<file path="config.mk">
export PLATFORM = asap7
export DESIGN_NAME = ic_irq_conditioner_flat
export DESIGN_NICKNAME = d
export VERILOG_FILES = /design/src/rtl/ic_pkg.sv /design/src/rtl/ic_irq_conditioner_if.sv /design/src/rtl/ic_irq_filter.sv /design/src/rtl/ic_irq_conditioner.sv /design/src/flat_wrapper.sv
export SDC_FILE = /design/constraint.sdc
export NUM_CORES = 1
export LEC_CHECK = 0
export BUFFER_PORTS_ARGS = -buffer_cell BUFx2_ASAP7_75t_R
export CAP_MARGIN = 20
export CORE_MARGIN = 2
export CORE_UTILIZATION = 45
export CORNER = TC
export DETAILED_ROUTE_END_ITERATION = 10
export PLACE_DENSITY = 0.7
export SETUP_SLACK_MARGIN = 40.0
export SKIP_LAST_GASP = 1
export SYNTH_ARGS = -nofsm -noshare
export SYNTH_HDL_FRONTEND = slang
export SYNTH_SLANG_ARGS = --single-unit
</file>
<file path="constraint.sdc">
# times in ps, capacitances in fF
create_clock -name clk -period 170 [get_ports clk]
set_clock_uncertainty 5 [all_clocks]
set_input_delay 25.5 -clock clk [delete_from_list [all_inputs] [get_ports clk]]
set_output_delay 25.5 -clock clk [all_outputs]
set_load 0.5 [all_outputs]
</file>
<file path="src/rtl/ic_pkg.sv">
// Shared definitions for the interrupt controller front end.
//   NUM_IRQ_DEF : default number of interrupt lines
//   irq_vec_t   : one bit per interrupt line
//   irq_id_t    : interrupt line index
package ic_pkg;
  localparam int NUM_IRQ_DEF = 8;
  typedef logic [NUM_IRQ_DEF-1:0]         irq_vec_t;
  typedef logic [$clog2(NUM_IRQ_DEF)-1:0] irq_id_t;
endpackage

</file>
<file path="src/rtl/ic_irq_conditioner_if.sv">
// Bundle of the peripheral-side and controller-side signals of the IRQ conditioner.
//   irq_raw, polarity, edge_mode, ack, ack_id, overrun_clr : driven by master
//   irq_pending, overrun                                    : driven by slave (conditioner)
interface ic_irq_if
  import ic_pkg::*;
#(
  parameter int NUM_IRQ = NUM_IRQ_DEF
) ();
  localparam int ID_W = (NUM_IRQ > 1) ? $clog2(NUM_IRQ) : 1;

  logic [NUM_IRQ-1:0] irq_raw;
  logic [NUM_IRQ-1:0] polarity;
  logic [NUM_IRQ-1:0] edge_mode;
  logic               ack;
  logic [ID_W-1:0]    ack_id;
  logic [NUM_IRQ-1:0] overrun_clr;
  logic [NUM_IRQ-1:0] irq_pending;
  logic [NUM_IRQ-1:0] overrun;

  modport master (
    output irq_raw, polarity, edge_mode, ack, ack_id, overrun_clr,
    input  irq_pending, overrun
  );

  modport slave (
    input  irq_raw, polarity, edge_mode, ack, ack_id, overrun_clr,
    output irq_pending, overrun
  );
endinterface

</file>
<file path="src/rtl/ic_irq_filter.sv">
// One interrupt line: synchroniser chain, polarity fix and glitch filter.
//   clk, rst : clock and synchronous active-high reset
//   raw      : asynchronous peripheral line
//   pol      : 1 = line is active-low
//   f        : accepted (filtered) active-high level
module ic_irq_filter #(
  parameter int SYNC_STAGES   = 2,
  parameter int FILTER_CYCLES = 3
) (
  input  logic clk,
  input  logic rst,
  input  logic raw,
  input  logic pol,
  output logic f
);
  logic [SYNC_STAGES-1:0] sync_p0;
  logic                   s;

  always_ff @(posedge clk) begin
    if (rst) sync_p0 <= '0;
    else     sync_p0 <= {sync_p0[SYNC_STAGES-2:0], raw};
  end

  // Polarity is applied after synchronisation so the chain only ever sees the pin.
  assign s = sync_p0[SYNC_STAGES-1] ^ pol;

  // ---- filter stage ----
  generate
    if (FILTER_CYCLES == 0) begin : g_bypass
      assign f = s;
    end else begin : g_filter
      localparam int CW = $clog2(FILTER_CYCLES + 1);
      localparam logic [CW-1:0] CNT_LAST = CW'(FILTER_CYCLES - 1);
      logic [CW-1:0] cnt_p1;
      logic          f_p1;

      // Any cycle where s agrees with f restarts the count, so a bounce never
      // accumulates towards acceptance.
      always_ff @(posedge clk) begin
        if (rst) begin
          cnt_p1 <= '0;
          f_p1   <= 1'b0;
        end else if (s != f_p1) begin
          if (cnt_p1 == CNT_LAST) begin
            f_p1   <= s;
            cnt_p1 <= '0;
          end else begin
            cnt_p1 <= cnt_p1 + CW'(1);
          end
        end else begin
          cnt_p1 <= '0;
        end
      end

      assign f = f_p1;
    end
  endgenerate
endmodule

</file>
<file path="src/rtl/ic_irq_conditioner.sv">
// Interrupt conditioner: per line sync + polarity + glitch filter, then level or
// rising-edge latching with ack clear and sticky overrun detection.
//   clk, rst : clock and synchronous active-high reset
//   bus      : ic_irq_if slave (raw lines, config, ack, overrun_clr in;
//              irq_pending, overrun out, both registered)
module ic_irq_conditioner
  import ic_pkg::*;
#(
  parameter int NUM_IRQ       = NUM_IRQ_DEF,
  parameter int SYNC_STAGES   = 2,
  parameter int FILTER_CYCLES = 3
) (
  input  logic        clk,
  input  logic        rst,
  ic_irq_if.slave     bus
);
  logic [NUM_IRQ-1:0] f;

  generate
    for (genvar i = 0; i < NUM_IRQ; i++) begin : g_line
      logic f_d_p2;
      logic mode_p2;
      logic pending_p2;
      logic overrun_p2;
      logic rise;
      logic clr;
      logic enter_edge;

      ic_irq_filter #(
        .SYNC_STAGES  (SYNC_STAGES),
        .FILTER_CYCLES(FILTER_CYCLES)
      ) u_filter (
        .clk(clk),
        .rst(rst),
        .raw(bus.irq_raw[i]),
        .pol(bus.polarity[i]),
        .f  (f[i])
      );

      assign rise       = f[i] & ~f_d_p2;
      assign clr        = bus.ack && (int'(bus.ack_id) == i);
      // First cycle in edge mode: drop whatever level mode left behind. f_d keeps
      // tracking f in both modes, so a line already held high makes no rise here.
      assign enter_edge = bus.edge_mode[i] & ~mode_p2;

      // ---- latch stage ----
      always_ff @(posedge clk) begin
        if (rst) begin
          f_d_p2     <= 1'b0;
          mode_p2    <= 1'b0;
          pending_p2 <= 1'b0;
          overrun_p2 <= 1'b0;
        end else begin
          f_d_p2  <= f[i];
          mode_p2 <= bus.edge_mode[i];

          if (!bus.edge_mode[i])  pending_p2 <= f[i];
          else if (enter_edge)    pending_p2 <= rise;
          else if (rise)          pending_p2 <= 1'b1;  // set beats a same-cycle ack
          else if (clr)           pending_p2 <= 1'b0;

          // A rise landing on a still-pending request loses an event unless the
          // same cycle clears it; set beats overrun_clr.
          if (bus.edge_mode[i] && !enter_edge && rise && pending_p2 && !clr)
            overrun_p2 <= 1'b1;
          else if (bus.overrun_clr[i])
            overrun_p2 <= 1'b0;
        end
      end

      assign bus.irq_pending[i] = pending_p2;
      assign bus.overrun[i]     = overrun_p2;
    end
  endgenerate
endmodule

</file>
<file path="src/flat_wrapper.sv">
// flat-port wrapper written by rule: the top's interface ports become plain ports
module ic_irq_conditioner_flat import ic_pkg::*;
#(
  parameter int NUM_IRQ       = NUM_IRQ_DEF,
  parameter int SYNC_STAGES   = 2,
  parameter int FILTER_CYCLES = 3
)
  (clk, rst, bus_irq_raw, bus_polarity, bus_edge_mode, bus_ack, bus_ack_id, bus_overrun_clr, bus_irq_pending, bus_overrun);
  ic_irq_if #(.NUM_IRQ(NUM_IRQ)) bus_i ();
  input  logic clk;
  input  logic rst;
  input wire logic [$bits(bus_i.irq_raw)-1:0] bus_irq_raw;
  input wire logic [$bits(bus_i.polarity)-1:0] bus_polarity;
  input wire logic [$bits(bus_i.edge_mode)-1:0] bus_edge_mode;
  input wire logic [$bits(bus_i.ack)-1:0] bus_ack;
  input wire logic [$bits(bus_i.ack_id)-1:0] bus_ack_id;
  input wire logic [$bits(bus_i.overrun_clr)-1:0] bus_overrun_clr;
  output wire logic [$bits(bus_i.irq_pending)-1:0] bus_irq_pending;
  output wire logic [$bits(bus_i.overrun)-1:0] bus_overrun;
  assign bus_i.irq_raw = bus_irq_raw;
  assign bus_i.polarity = bus_polarity;
  assign bus_i.edge_mode = bus_edge_mode;
  assign bus_i.ack = bus_ack;
  assign bus_i.ack_id = bus_ack_id;
  assign bus_i.overrun_clr = bus_overrun_clr;
  assign bus_irq_pending = bus_i.irq_pending;
  assign bus_overrun = bus_i.overrun;
  ic_irq_conditioner #(.NUM_IRQ(NUM_IRQ), .SYNC_STAGES(SYNC_STAGES), .FILTER_CYCLES(FILTER_CYCLES)) u_core (.clk(clk), .rst(rst), .bus(bus_i));
endmodule
</file>
* Word level (Yosys, flattened, before mapping)
Cells that the tools add are included.
Storage, ports and cells: register bits after elaboration 72, bits of input ports 38, logic and storage cells 272
Cells by class: bitwise logic cells 48, add/subtract/negate cells 8, equal/unequal tests 31, reduce and logical (&&, ||, !) cells 81, mux-type cells 48
Operators with widths (count):
- two-way mux 1 bit | 48
- logical AND 1 bit | 40
- != test 4 x 1 -> 1 bit (second input constant) | 8
- NOT 1 bit | 24
- OR reduction 3 bit | 8
- adder 2 x 1 -> 2 bit (second input constant) | 8
- AND 1 bit | 16
- == test 2 bit (second input constant) | 8
- logical NOT 1 bit | 16
- AND reduction 2 bit | 8
- nonzero test 2 bit | 8
- == test 3 bit (second input constant) | 4
- != test 1 bit | 8
- XOR 1 bit | 8
- == test 3 x 2 -> 1 bit (second input constant) | 2
- == test 3 x 1 -> 1 bit (second input constant) | 1
- logical NOT 3 bit | 1

* Depth between registers and ports, before layout
Gate-level depths: netlist of run 1.
depth after elaboration 8, gate-level depth with buffers 5

* By module
From an unflattened synthesis of run 1, not the netlist that was laid out.
Unflattened totals: cells, all modules 296, area total of the unflattened synthesis 40.299 um2
Modules (own cells, without submodules):
- ic_irq_filter | area each 2.683 um2, instances 8, cells each 18, sequential area each 1.458 um2
- ic_irq_conditioner | area each 18.837 um2, instances 1, cells each 152, sequential area each 9.331 um2

* Worst setup path before layout of run 1
Ideal clock, no wire load.
path kind register -> register, start point register u_core.g_line[7].pending_p2, end point register u_core.g_line[7].overrun_p2, data required time 144.7 ps, stages on the path, launching flop included 4, setup slack -8.7 ps, library setup time 20.3 ps, arrival 153.4 ps, period minus slack after synthesis 178.7 ps, path through DFFHQNx1 -> OR4x1 -> OR4x2 -> NAND2x2
Between the ends: cells in the longest elaborated chain, start to end 3
Ends and longest elaborated chain:
- from (decl) | RTL line ic_irq_conditioner.sv:23 | logic pending_p2;
- from (signal assigned) | RTL line ic_irq_conditioner.sv:57 | if (!bus.edge_mode[i]) pending_p2 <= f[i];
- from (signal assigned) | RTL line ic_irq_conditioner.sv:58 | else if (enter_edge) pending_p2 <= rise;
- logical AND 1 bit * (2 in a row) | RTL line ic_irq_conditioner.sv:64 | if (bus.edge_mode[i] && !enter_edge && rise && pending_p2 && !clr)
- two-way mux 1 bit or nonzero test 2 bit (tied branches)
- to (signal assigned) | RTL line ic_irq_conditioner.sv:52 | overrun_p2 <= 1'b0;
- to (signal assigned) | RTL line ic_irq_conditioner.sv:65 | overrun_p2 <= 1'b1;
- to (signal assigned) | RTL line ic_irq_conditioner.sv:67 | overrun_p2 <= 1'b0;
- to (decl) | RTL line ic_irq_conditioner.sv:24 | logic overrun_p2;
Mark *: on every way between the ends. The rest lies on a longest branch, timed or not. A chain may end at the register's enable or synchronous reset.

* Worst setup path after layout of run 1
start point register u_core.g_line[7].pending_p2, end point output bus_irq_pending[7]
RTL lines:
- to (decl) | RTL line flat_wrapper.sv:18 | output wire logic [$bits(bus_i.irq_pending)-1:0] bus_irq_pending;
No word-level cell between the ends.

==> results of run 1 <==
[layer usage]
metal	vias to the layer above	GRT usage	wire length (um)
M1	1170	-	-
M2	1388	0.0969	280
M3	92	0.0843	300
M4	34	0.0245	61
M5	0	0.0262	40
M6	0	0	0
M7	-	0	0
[synth_stat cells, drive strengths merged]
master / instances
NOR2: 20
NAND2: 6
OA21: 4
AOI21: 16
OR4: 5
AND2: 16
OAI21: 3
OA211: 4
BUF: 24
XOR2: 16
AO21: 12
INV: 51
OR3: 12
DFFHQN: 72
AND4: 20
AO33: 4
OR2: 2
[flip-flops by register name (all words and copies together), names as in the netlist]
name,flops
u_core.g_line.pending_p2,8
u_core.g_line.overrun_p2,8
u_core.g_line.mode_p2,8
u_core.g_line.u_filter.sync_p0,16
u_core.g_line.f_d_p2,8
u_core.g_line.u_filter.g_filter.cnt_p1,16
u_core.g_line.u_filter.f,8
[metrics by stage]
step / hold WS, ps / total power, W / setup TNS [ps] / utilization / instances
2_1_floorplan: 26.5 / 0.000620 / -4.17 / - / 287
3_3_place_gp: 43.1 / 0.000645 / -53.4 / 0.533 / 402
4_1_cts: 0.403 / 0.00104 / -276 / 0.612 / 476
3_5_place_dp: 43.2 / 0.000646 / -58.0 / 0.533 / 402
6_report: 4.58 / 0.00104 / -230 / 0.625 / 490
5_1_grt: 0.0480 / 0.00107 / -462 / 0.625 / 490
[what timing repair did]
action | CTS | global route
hold buffers | 55 | 13
hold endpoints to repair | 48 | 13
endpoints found under the setup margin | 56 | 58
gates resized for setup | 20 | 1
pin swaps | 11 | 8
setup buffers | 3 | 1
[worst min-delay path: stages]
cell and delay, ps:
BUFx2 14, BUFx2 25, OR4x2 22, NAND2x2 7
[kinds of logic after synthesis]
family,after synthesis,synth area share
buffers and inverters,75,0.101
AOI/OAI and AO/OA,43,0.119
DFF,72,0.527
and+or+nand+nor,81,0.189
xor gates and xnor gates,16,0.0644
[path summary, 6_finish.rpt]
path / start / endpoint / slack (ps) / depth (start not counted)
setup / recovery: u_core.g_line[7].pending_p2 / bus_irq_pending[7] / -25 / 3
hold / removal: rst / u_core.g_line[7].overrun_p2 / 5 / 4
hold reg to reg: u_core.g_line[3].u_filter.sync_p0[0] / u_core.g_line[3].u_filter.sync_p0[1] / 40 / 1
setup reg to reg: u_core.g_line[7].pending_p2 / u_core.g_line[7].overrun_p2 / -6 / 3
[layout make-up]
type	count	area [um2]	share of cell area
Timing Repair Buffer	143	11.2	0.209
Clock buffer	14	1.92	0.0359
Tap cell	68	1.98	0.0370
Sequential cell	72	21.0	0.392
Multi-Input combinational cell	140	15.0	0.281
Inverter	51	2.29	0.0427
Clock inverter	2	0.146	0.00272
[power by group]
group,internal [W],switching (W),leakage [nW]
Combinational,0.0000726,0.0000483,29.9
Sequential,0.000519,0.0000120,16.0
Clock,0.000215,0.000176,2.71
==> reports/results.ini, run 1 <==
[status]
status = finished with violations
failed_checks = setup timing

[grt]
grt_max_degree = 16
grt_overflow_total = 0
grt_util_all_layers = 0.0469
grt_pass1_vias = 2571
grt_pass1_wl_mm = 1.10

[die]
core_area_um2 = 85.8
die-area_um2 = 180
rows = 34
num_io_pins = 54
die_h_um = 13.4
start_util = 0.464
die_w_um = 13.4

[power]
power_density_mw_per_mm2 = 19500
vdd_ir_drop_max_uv = 6050
leakage_nw = 48.7

[clock_network]
cts_tree = done
clk_pin_slew_worst_paths_ps = 38
insertion_delay_ps = 64
htreeDepth = 3
cts_buffer_depth = 2
clock_tree.root_cell = BUFx2
cts-buffers-inserted = 9
cts.sinks = 72

[sta]
setup_viol = 22
worst_slack_ps = -24.9
tightest_slew_ps = 46.3
min_period_ps = 195
fmax_mhz = 5130
finalHoldViolations = 0
max-slew-margin-rel = 0.855
finalCritPeriodShare = 1.15
drv_slew = 0
rsz0062_at_grt = yes

[synthesis]
yosysWarnings = 1
synth_nets = 325
ys_seq_area_frac = 0.527
synth_top_cell_area_share = 0.527
avgSynthCellArea_um2 = 0.139
ys_seq_elements = 72
syn-cell-area_um2 = 39.8
synth_top_area_cell = DFFHQNx1
postSynthCellCount = 287
yosys.cell_types.count = 20
ys_top_cells_by_area = DFFHQNx1 (53%), XOR2x2 (6.4%), INVx1 (5.6%)

[route]
dr.pass1.iters = 3
drc = 0
vias = 2684
drtIter0Drc = 63
via_per_inst = 5.48
wl_per_cell_um = 1.39
routed_wl_um = 682
drtAntennaViolNets = 0

[final_layout]
drive_above_1_share = 0.509
area_growth_pct = 34.6
final_cell_mix = BUFx2 (115), DFFHQNx1 (72), INVx1 (47)
nets = 455
final_common_cell = BUFx2
fillCellCount = 435
design_area_um2 = 53.6
diodes = 0

[setup_path]
arrival_ps = 164
crit_fanout = 2
cpPeakStageDelay_ps = 58
cp_common_cell = BUFx3
crit_path_end_kind = output port
crit_buf_inv = 3
path_class = flop to output port
slowest_stage = DFFHQNx1
crit_chain = BUFx3 > INVx2 > BUFx3
cp-start-kind = flop
crit_required_ps = 140
path_delay_family = flip-flops

[placed_design]
pre_cts_ws_ps = -17.9
place.gp.congestion = 0.546
dpl.hpwl_um = 500
port-buffer-count = 53
placed_cell_area_um2 = 45.7

[flow_run]
maxCapViolCount = 0

[hold_path]
hold_path_class = primary input to flop

(Power assumes the default switching activity.)
==> inputs of run 2 (changes only) <==
Settings changed: CTS_BUF_LIST set to BUFx4_ASAP7_75t_R.
==> run 2 against run 1 <==
Compared with the run above:
- total power shrank 9.8%
- highest routed layer unchanged
- sequential cell count is the same
- routed wire length shrank 1.6%
- critical endpoint unchanged
- core utilization shrank 2.7 points
- the flow still finishes with violations (setup timing)
- non-clock buffer count shrank 22
- combinational power shrank 7%
- final cell count shrank 4.5%
- largest cell class unchanged
- fmax grew 2.4%
- clock power shrank 24%
==> reports/results.ini, run 2 (synthesis gave the netlist of run 1 again) <==
[final_layout]
reg_top3 = u_core.g_line.u_filter.g_filter.cnt_p1 x16, u_core.g_line.u_filter.sync_p0 x16
final_common_cell = BUFx2
drive_above_1_share = 0.480
fillCellCount = 470
diodes = 0
area_growth_pct = 28.8
utilization = 0.598
nets = 433
final_cell_mix = BUFx2 (83), DFFHQNx1 (72), INVx1 (47)

[setup_path]
cp-start-kind = flop
crit_fanout = 2
crit_required_ps = 140
arrival_ps = 160
crit_path_end_kind = output port
path_class = flop to output port

[status]
status = finished with violations
failed_checks = setup timing

[power]
p_sw_w = 0.000235
vdd_ir_drop_max_uv = 5010
power_density_mw_per_mm2 = 18300
p_sw_frac = 0.250
leakage_nw = 46.1
clockPowerShare = 0.315
power_frac_seq = 0.566
p_total_w = 0.000941
cellInternalPower_w = 0.000705
p_comb_frac = 0.119

[sta]
hold_ws_ps = 2.33
tightest_slew_ps = 52.1
min_period_ps = 190
max-slew-margin-rel = 0.837
fmax_mhz = 5250
tns_ps = -134
setup_viol = 18
worst_slack_ps = -20.3
rsz0062_at_grt = yes
finalHoldViolations = 0
drv_slew = 0
finalCritPeriodShare = 1.12

[placed_design]
dpl.hpwl_um = 500
port-buffer-count = 53
place.gp.congestion = 0.546

[die]
core_area_um2 = 85.8
start_util = 0.464
die_h_um = 13.4
num_io_pins = 54
die_w_um = 13.4
die-area_um2 = 180
rows = 34

[route]
routed_wl_um = 671
drc = 0
drtIter0Drc = 35
dr.pass1.iters = 4
wl_per_cell_um = 1.43
drtAntennaViolNets = 0
vias = 2610
via_per_inst = 5.58

[clock_network]
cts.sinks = 72
cts_tree = done
htreeDepth = 3
cts_buffer_depth = 2
insertion_delay_ps = 62
clock_tree.root_cell = BUFx4
clk_pin_slew_worst_paths_ps = 24
cts-buffers-inserted = 9

[grt]
grt_pass1_wl_mm = 1.10
grt_util_all_layers = 0.0469
grt_overflow_total = 0
grt_pass1_vias = 2569
grt_max_degree = 16

[hold_path]
hold_path_class = primary input to flop

[flow_run]
maxCapViolCount = 0

-- run 2: cell types whose count changed in the layout (fill, tap and decap cells not counted), moves of 2 or more --
cell / before / now
BUFx2: 115 / 83
BUFx4: 0 / 10
BUFx24: 2 / 0
INVx2: 4 / 6
INVx4: 0 / 2
-- run 2: cell type report --
class / count / area, um2 / share of cell area
sequential: 72 / 21.0 / 0.409
clock buffer: 10 / 1.02 / 0.0199
clock inverter: 6 / 0.437 / 0.00852
multi-input combinational: 140 / 15.0 / 0.292
tap: 68 / 1.98 / 0.0386
timing repair buffer: 121 / 9.61 / 0.187
inverter: 51 / 2.29 / 0.0446
-- run 2: final timing paths --
check | from | endpoint | slack [ps] | cells past startpoint
setup reg to reg | u_core.g_line[7].pending_p2 | u_core.g_line[7].overrun_p2 | -2 | 3
setup / recovery | u_core.g_line[7].pending_p2 | bus_irq_pending[7] | -20 | 3
hold / removal | bus_edge_mode[5] | u_core.g_line[5].pending_p2 | 2 | 4
hold reg to reg | u_core.g_line[3].u_filter.sync_p0[0] | u_core.g_line[3].u_filter.sync_p0[1] | 43 | 1
-- run 2: stage by stage --
stage	setup WS [ps]	area (um2)	std cells
floorplan	-4.17	40.5	287
global placement	-18.0	45.7	402
detailed placement	-17.9	45.7	402
CTS	-22.4	51.1	466
global route	-26.5	51.3	468
finish	-20.3	51.3	468
-- run 2: repair_timing --
item	in CTS	in global routing
hold buffers	46	0
endpoints found under the hold margin	36	0
cloned	0	0
endpoints found under the setup margin	56	56
setup buffers	2	2
gates resized for setup	20	0
pin swaps	13	4
-- run 2: routing by layer --
| metal | vias to the layer above | wire (um) | track usage |
|---|---|---|---|
| M1 | 1126 | - | - |
| M2 | 1335 | 277 | 0.0976 |
| M3 | 116 | 283 | 0.0836 |
| M4 | 33 | 65 | 0.0256 |
| M5 | 0 | 44 | 0.0251 |
| M6 | 0 | 0 | 0 |
| M7 | - | 0 | 0 |
-- run 2: worst max-delay path, cell delays in order, from the launching register on --
cell and delay, ps:
DFFHQNx1 55, BUFx3 23, INVx2 6, BUFx3 15
-- run 2: power groups by stage --
stage	registers [W]	logic, W	clock network, W
2_1_floorplan	0.000553	0.0000672	0
3_3_place_gp	0.000553	0.0000913	0
3_5_place_dp	0.000554	0.0000922	0
4_1_cts	0.000533	0.000112	0.000298
5_1_grt	0.000534	0.000117	0.000315
6_report	0.000533	0.000112	0.000296
==> inputs of run 3 (changes only) <==
Settings changed: CORE_UTILIZATION 45 to 40, PLACE_DENSITY 0.7 to unset.
==> run 3 against run 2 <==
Compared with the run above:
- the run still ends with setup timing unresolved
- combinational power hardly changed
- largest power group unchanged
- count of clock-buffer cells in the layout is 1 lower
- final cell count is 2.1% higher
==> reports/results.ini, run 3 (synthesis gave the netlist of run 1 again) <==
[status]
failed_checks = setup timing
status = finished with violations

[final_layout]
fin_cells = 478
area_growth_pct = 30.5
final_common_cell = BUFx2
reg_top3 = u_core.g_line.u_filter.g_filter.cnt_p1 x16, u_core.g_line.u_filter.sync_p0 x16
fillCellCount = 513
final_cell_mix = BUFx2 (84), DFFHQNx1 (72), INVx1 (48)
nets = 439
utilization = 0.541
diodes = 0
drive_above_1_share = 0.485

[clock_network]
clock_tree.root_cell = BUFx4
cts_tree = done
cts-buffers-inserted = 9
clk_pin_slew_worst_paths_ps = 25
cts_buffer_depth = 2
insertion_delay_ps = 63
htreeDepth = 3
cts.sinks = 72

[die]
die_w_um = 14.0
core_area_um2 = 96.1
start_util = 0.415
die_h_um = 14.0
die-area_um2 = 195
num_io_pins = 54
rows = 36

[grt]
grt_util_all_layers = 0.0437
grt_pass1_wl_mm = 1.12
grt_pass1_vias = 2481
grt_max_degree = 22
grt_overflow_total = 0

[power]
power_density_mw_per_mm2 = 18200
vdd_ir_drop_max_uv = 6310
leakage_nw = 47.0
p_total_w = 0.000945

[route]
routed_wl_um = 675
drc = 0
wl_per_cell_um = 1.41
dr.pass1.iters = 2
via_per_inst = 5.33
vias = 2550
drtAntennaViolNets = 0
drtIter0Drc = 82

[sta]
rsz0062_at_grt = yes
setup_viol = 16
tightest_slew_ps = 51.3
finalHoldViolations = 0
max-slew-margin-rel = 0.840
worst_slack_ps = -11.1
drv_slew = 0
finalCritPeriodShare = 1.07
min_period_ps = 181
fmax_mhz = 5520
tns_ps = -133

[placed_design]
place_inst = 407
dpl.hpwl_um = 507
pre_cts_ws_ps = -21.1
place.gp.congestion = 0.517
port-buffer-count = 53

[flow_run]
maxCapViolCount = 0

[setup_path]
cp-start-kind = flop
crit_buf_inv = 2
path_class = flop to output port
crit_fanout = 2
path_delay_family = flip-flops
crit_start = u_core.g_line[3].pending_p2
slowest_stage = DFFHQNx1
cpPeakStageDelay_ps = 58
arrival_ps = 151
crit_path_end_kind = output port
crit_required_ps = 140
r2r-start = u_core.g_line[4].pending_p2
crit_chain = INVx1 > BUFx3

[hold_path]
holdCritStartpoint = bus_edge_mode[5]
hold_path_class = primary input to flop

run 3: changes by cell type in the layout (fill, tap and decap cells not counted), sizes merged:
cell | before | now
BUF | 131 | 136
INV | 57 | 58
run 3: power breakdown:
part           internal, W  total (W)  switching [W]
combinational    0.0000675   0.000114      0.0000461
sequential        0.000521   0.000533      0.0000120
clock             0.000113   0.000299       0.000186
run 3: cell type report:
class / instances / area (um2) / share of cell area
clock inverter: 7 / 0.569 / 0.0109
timing repair buffer: 127 / 10.1 / 0.195
clock buffer: 9 / 0.919 / 0.0177
inverter: 51 / 2.27 / 0.0438
tap: 72 / 2.10 / 0.0404
multi-input combinational: 140 / 15.0 / 0.288
sequential: 72 / 21.0 / 0.404
run 3: stage by stage:
stage	hold slack, ps	instance area, um2
2_1_floorplan	26.5	40.5
3_3_place_gp	43.2	45.9
3_5_place_dp	43.3	45.9
4_1_cts	0.101	51.9
5_1_grt	0.223	52.0
6_report	0.863	52.0
run 3: worst register-to-register path, delay by kind of cell, from the launching register on:
| kind | cells | stage delay [ps] |
|---|---|---|
| simple gates | 1 | 8 |
| buf+inv | 1 | 21 |
| flops | 1 | 57 |
| compound gates | 2 | 78 |
run 3: final timing paths:
kind / slack [ps] / to / depth (start not counted)
min reg2reg: 41 / u_core.g_line[4].u_filter.sync_p0[1] / 1
min: 0.9 / u_core.g_line[5].pending_p2 / 4
max reg2reg: 1 / u_core.g_line[4].overrun_p2 / 4
max: -11 / bus_irq_pending[3] / 2
run 3: timing repair:
item,CTS,global route
endpoints found under the hold margin,32,1
gates resized for setup,18,1
pin swaps,16,3
setup endpoints to repair,56,59
setup buffers,8,0
hold buffers,46,1
run 3: metal layers:
layer	part of all wire	wire, um	global-route usage	vias to the layer above
M1	-	-	-	1138
M6	0	0	0	0
M3	0.41	274	0.0729	99
M4	0.081	55	0.0176	32
M7	0	0	0	-
M2	0.46	309	0.101	1281
M5	0.052	35	0.0244	0
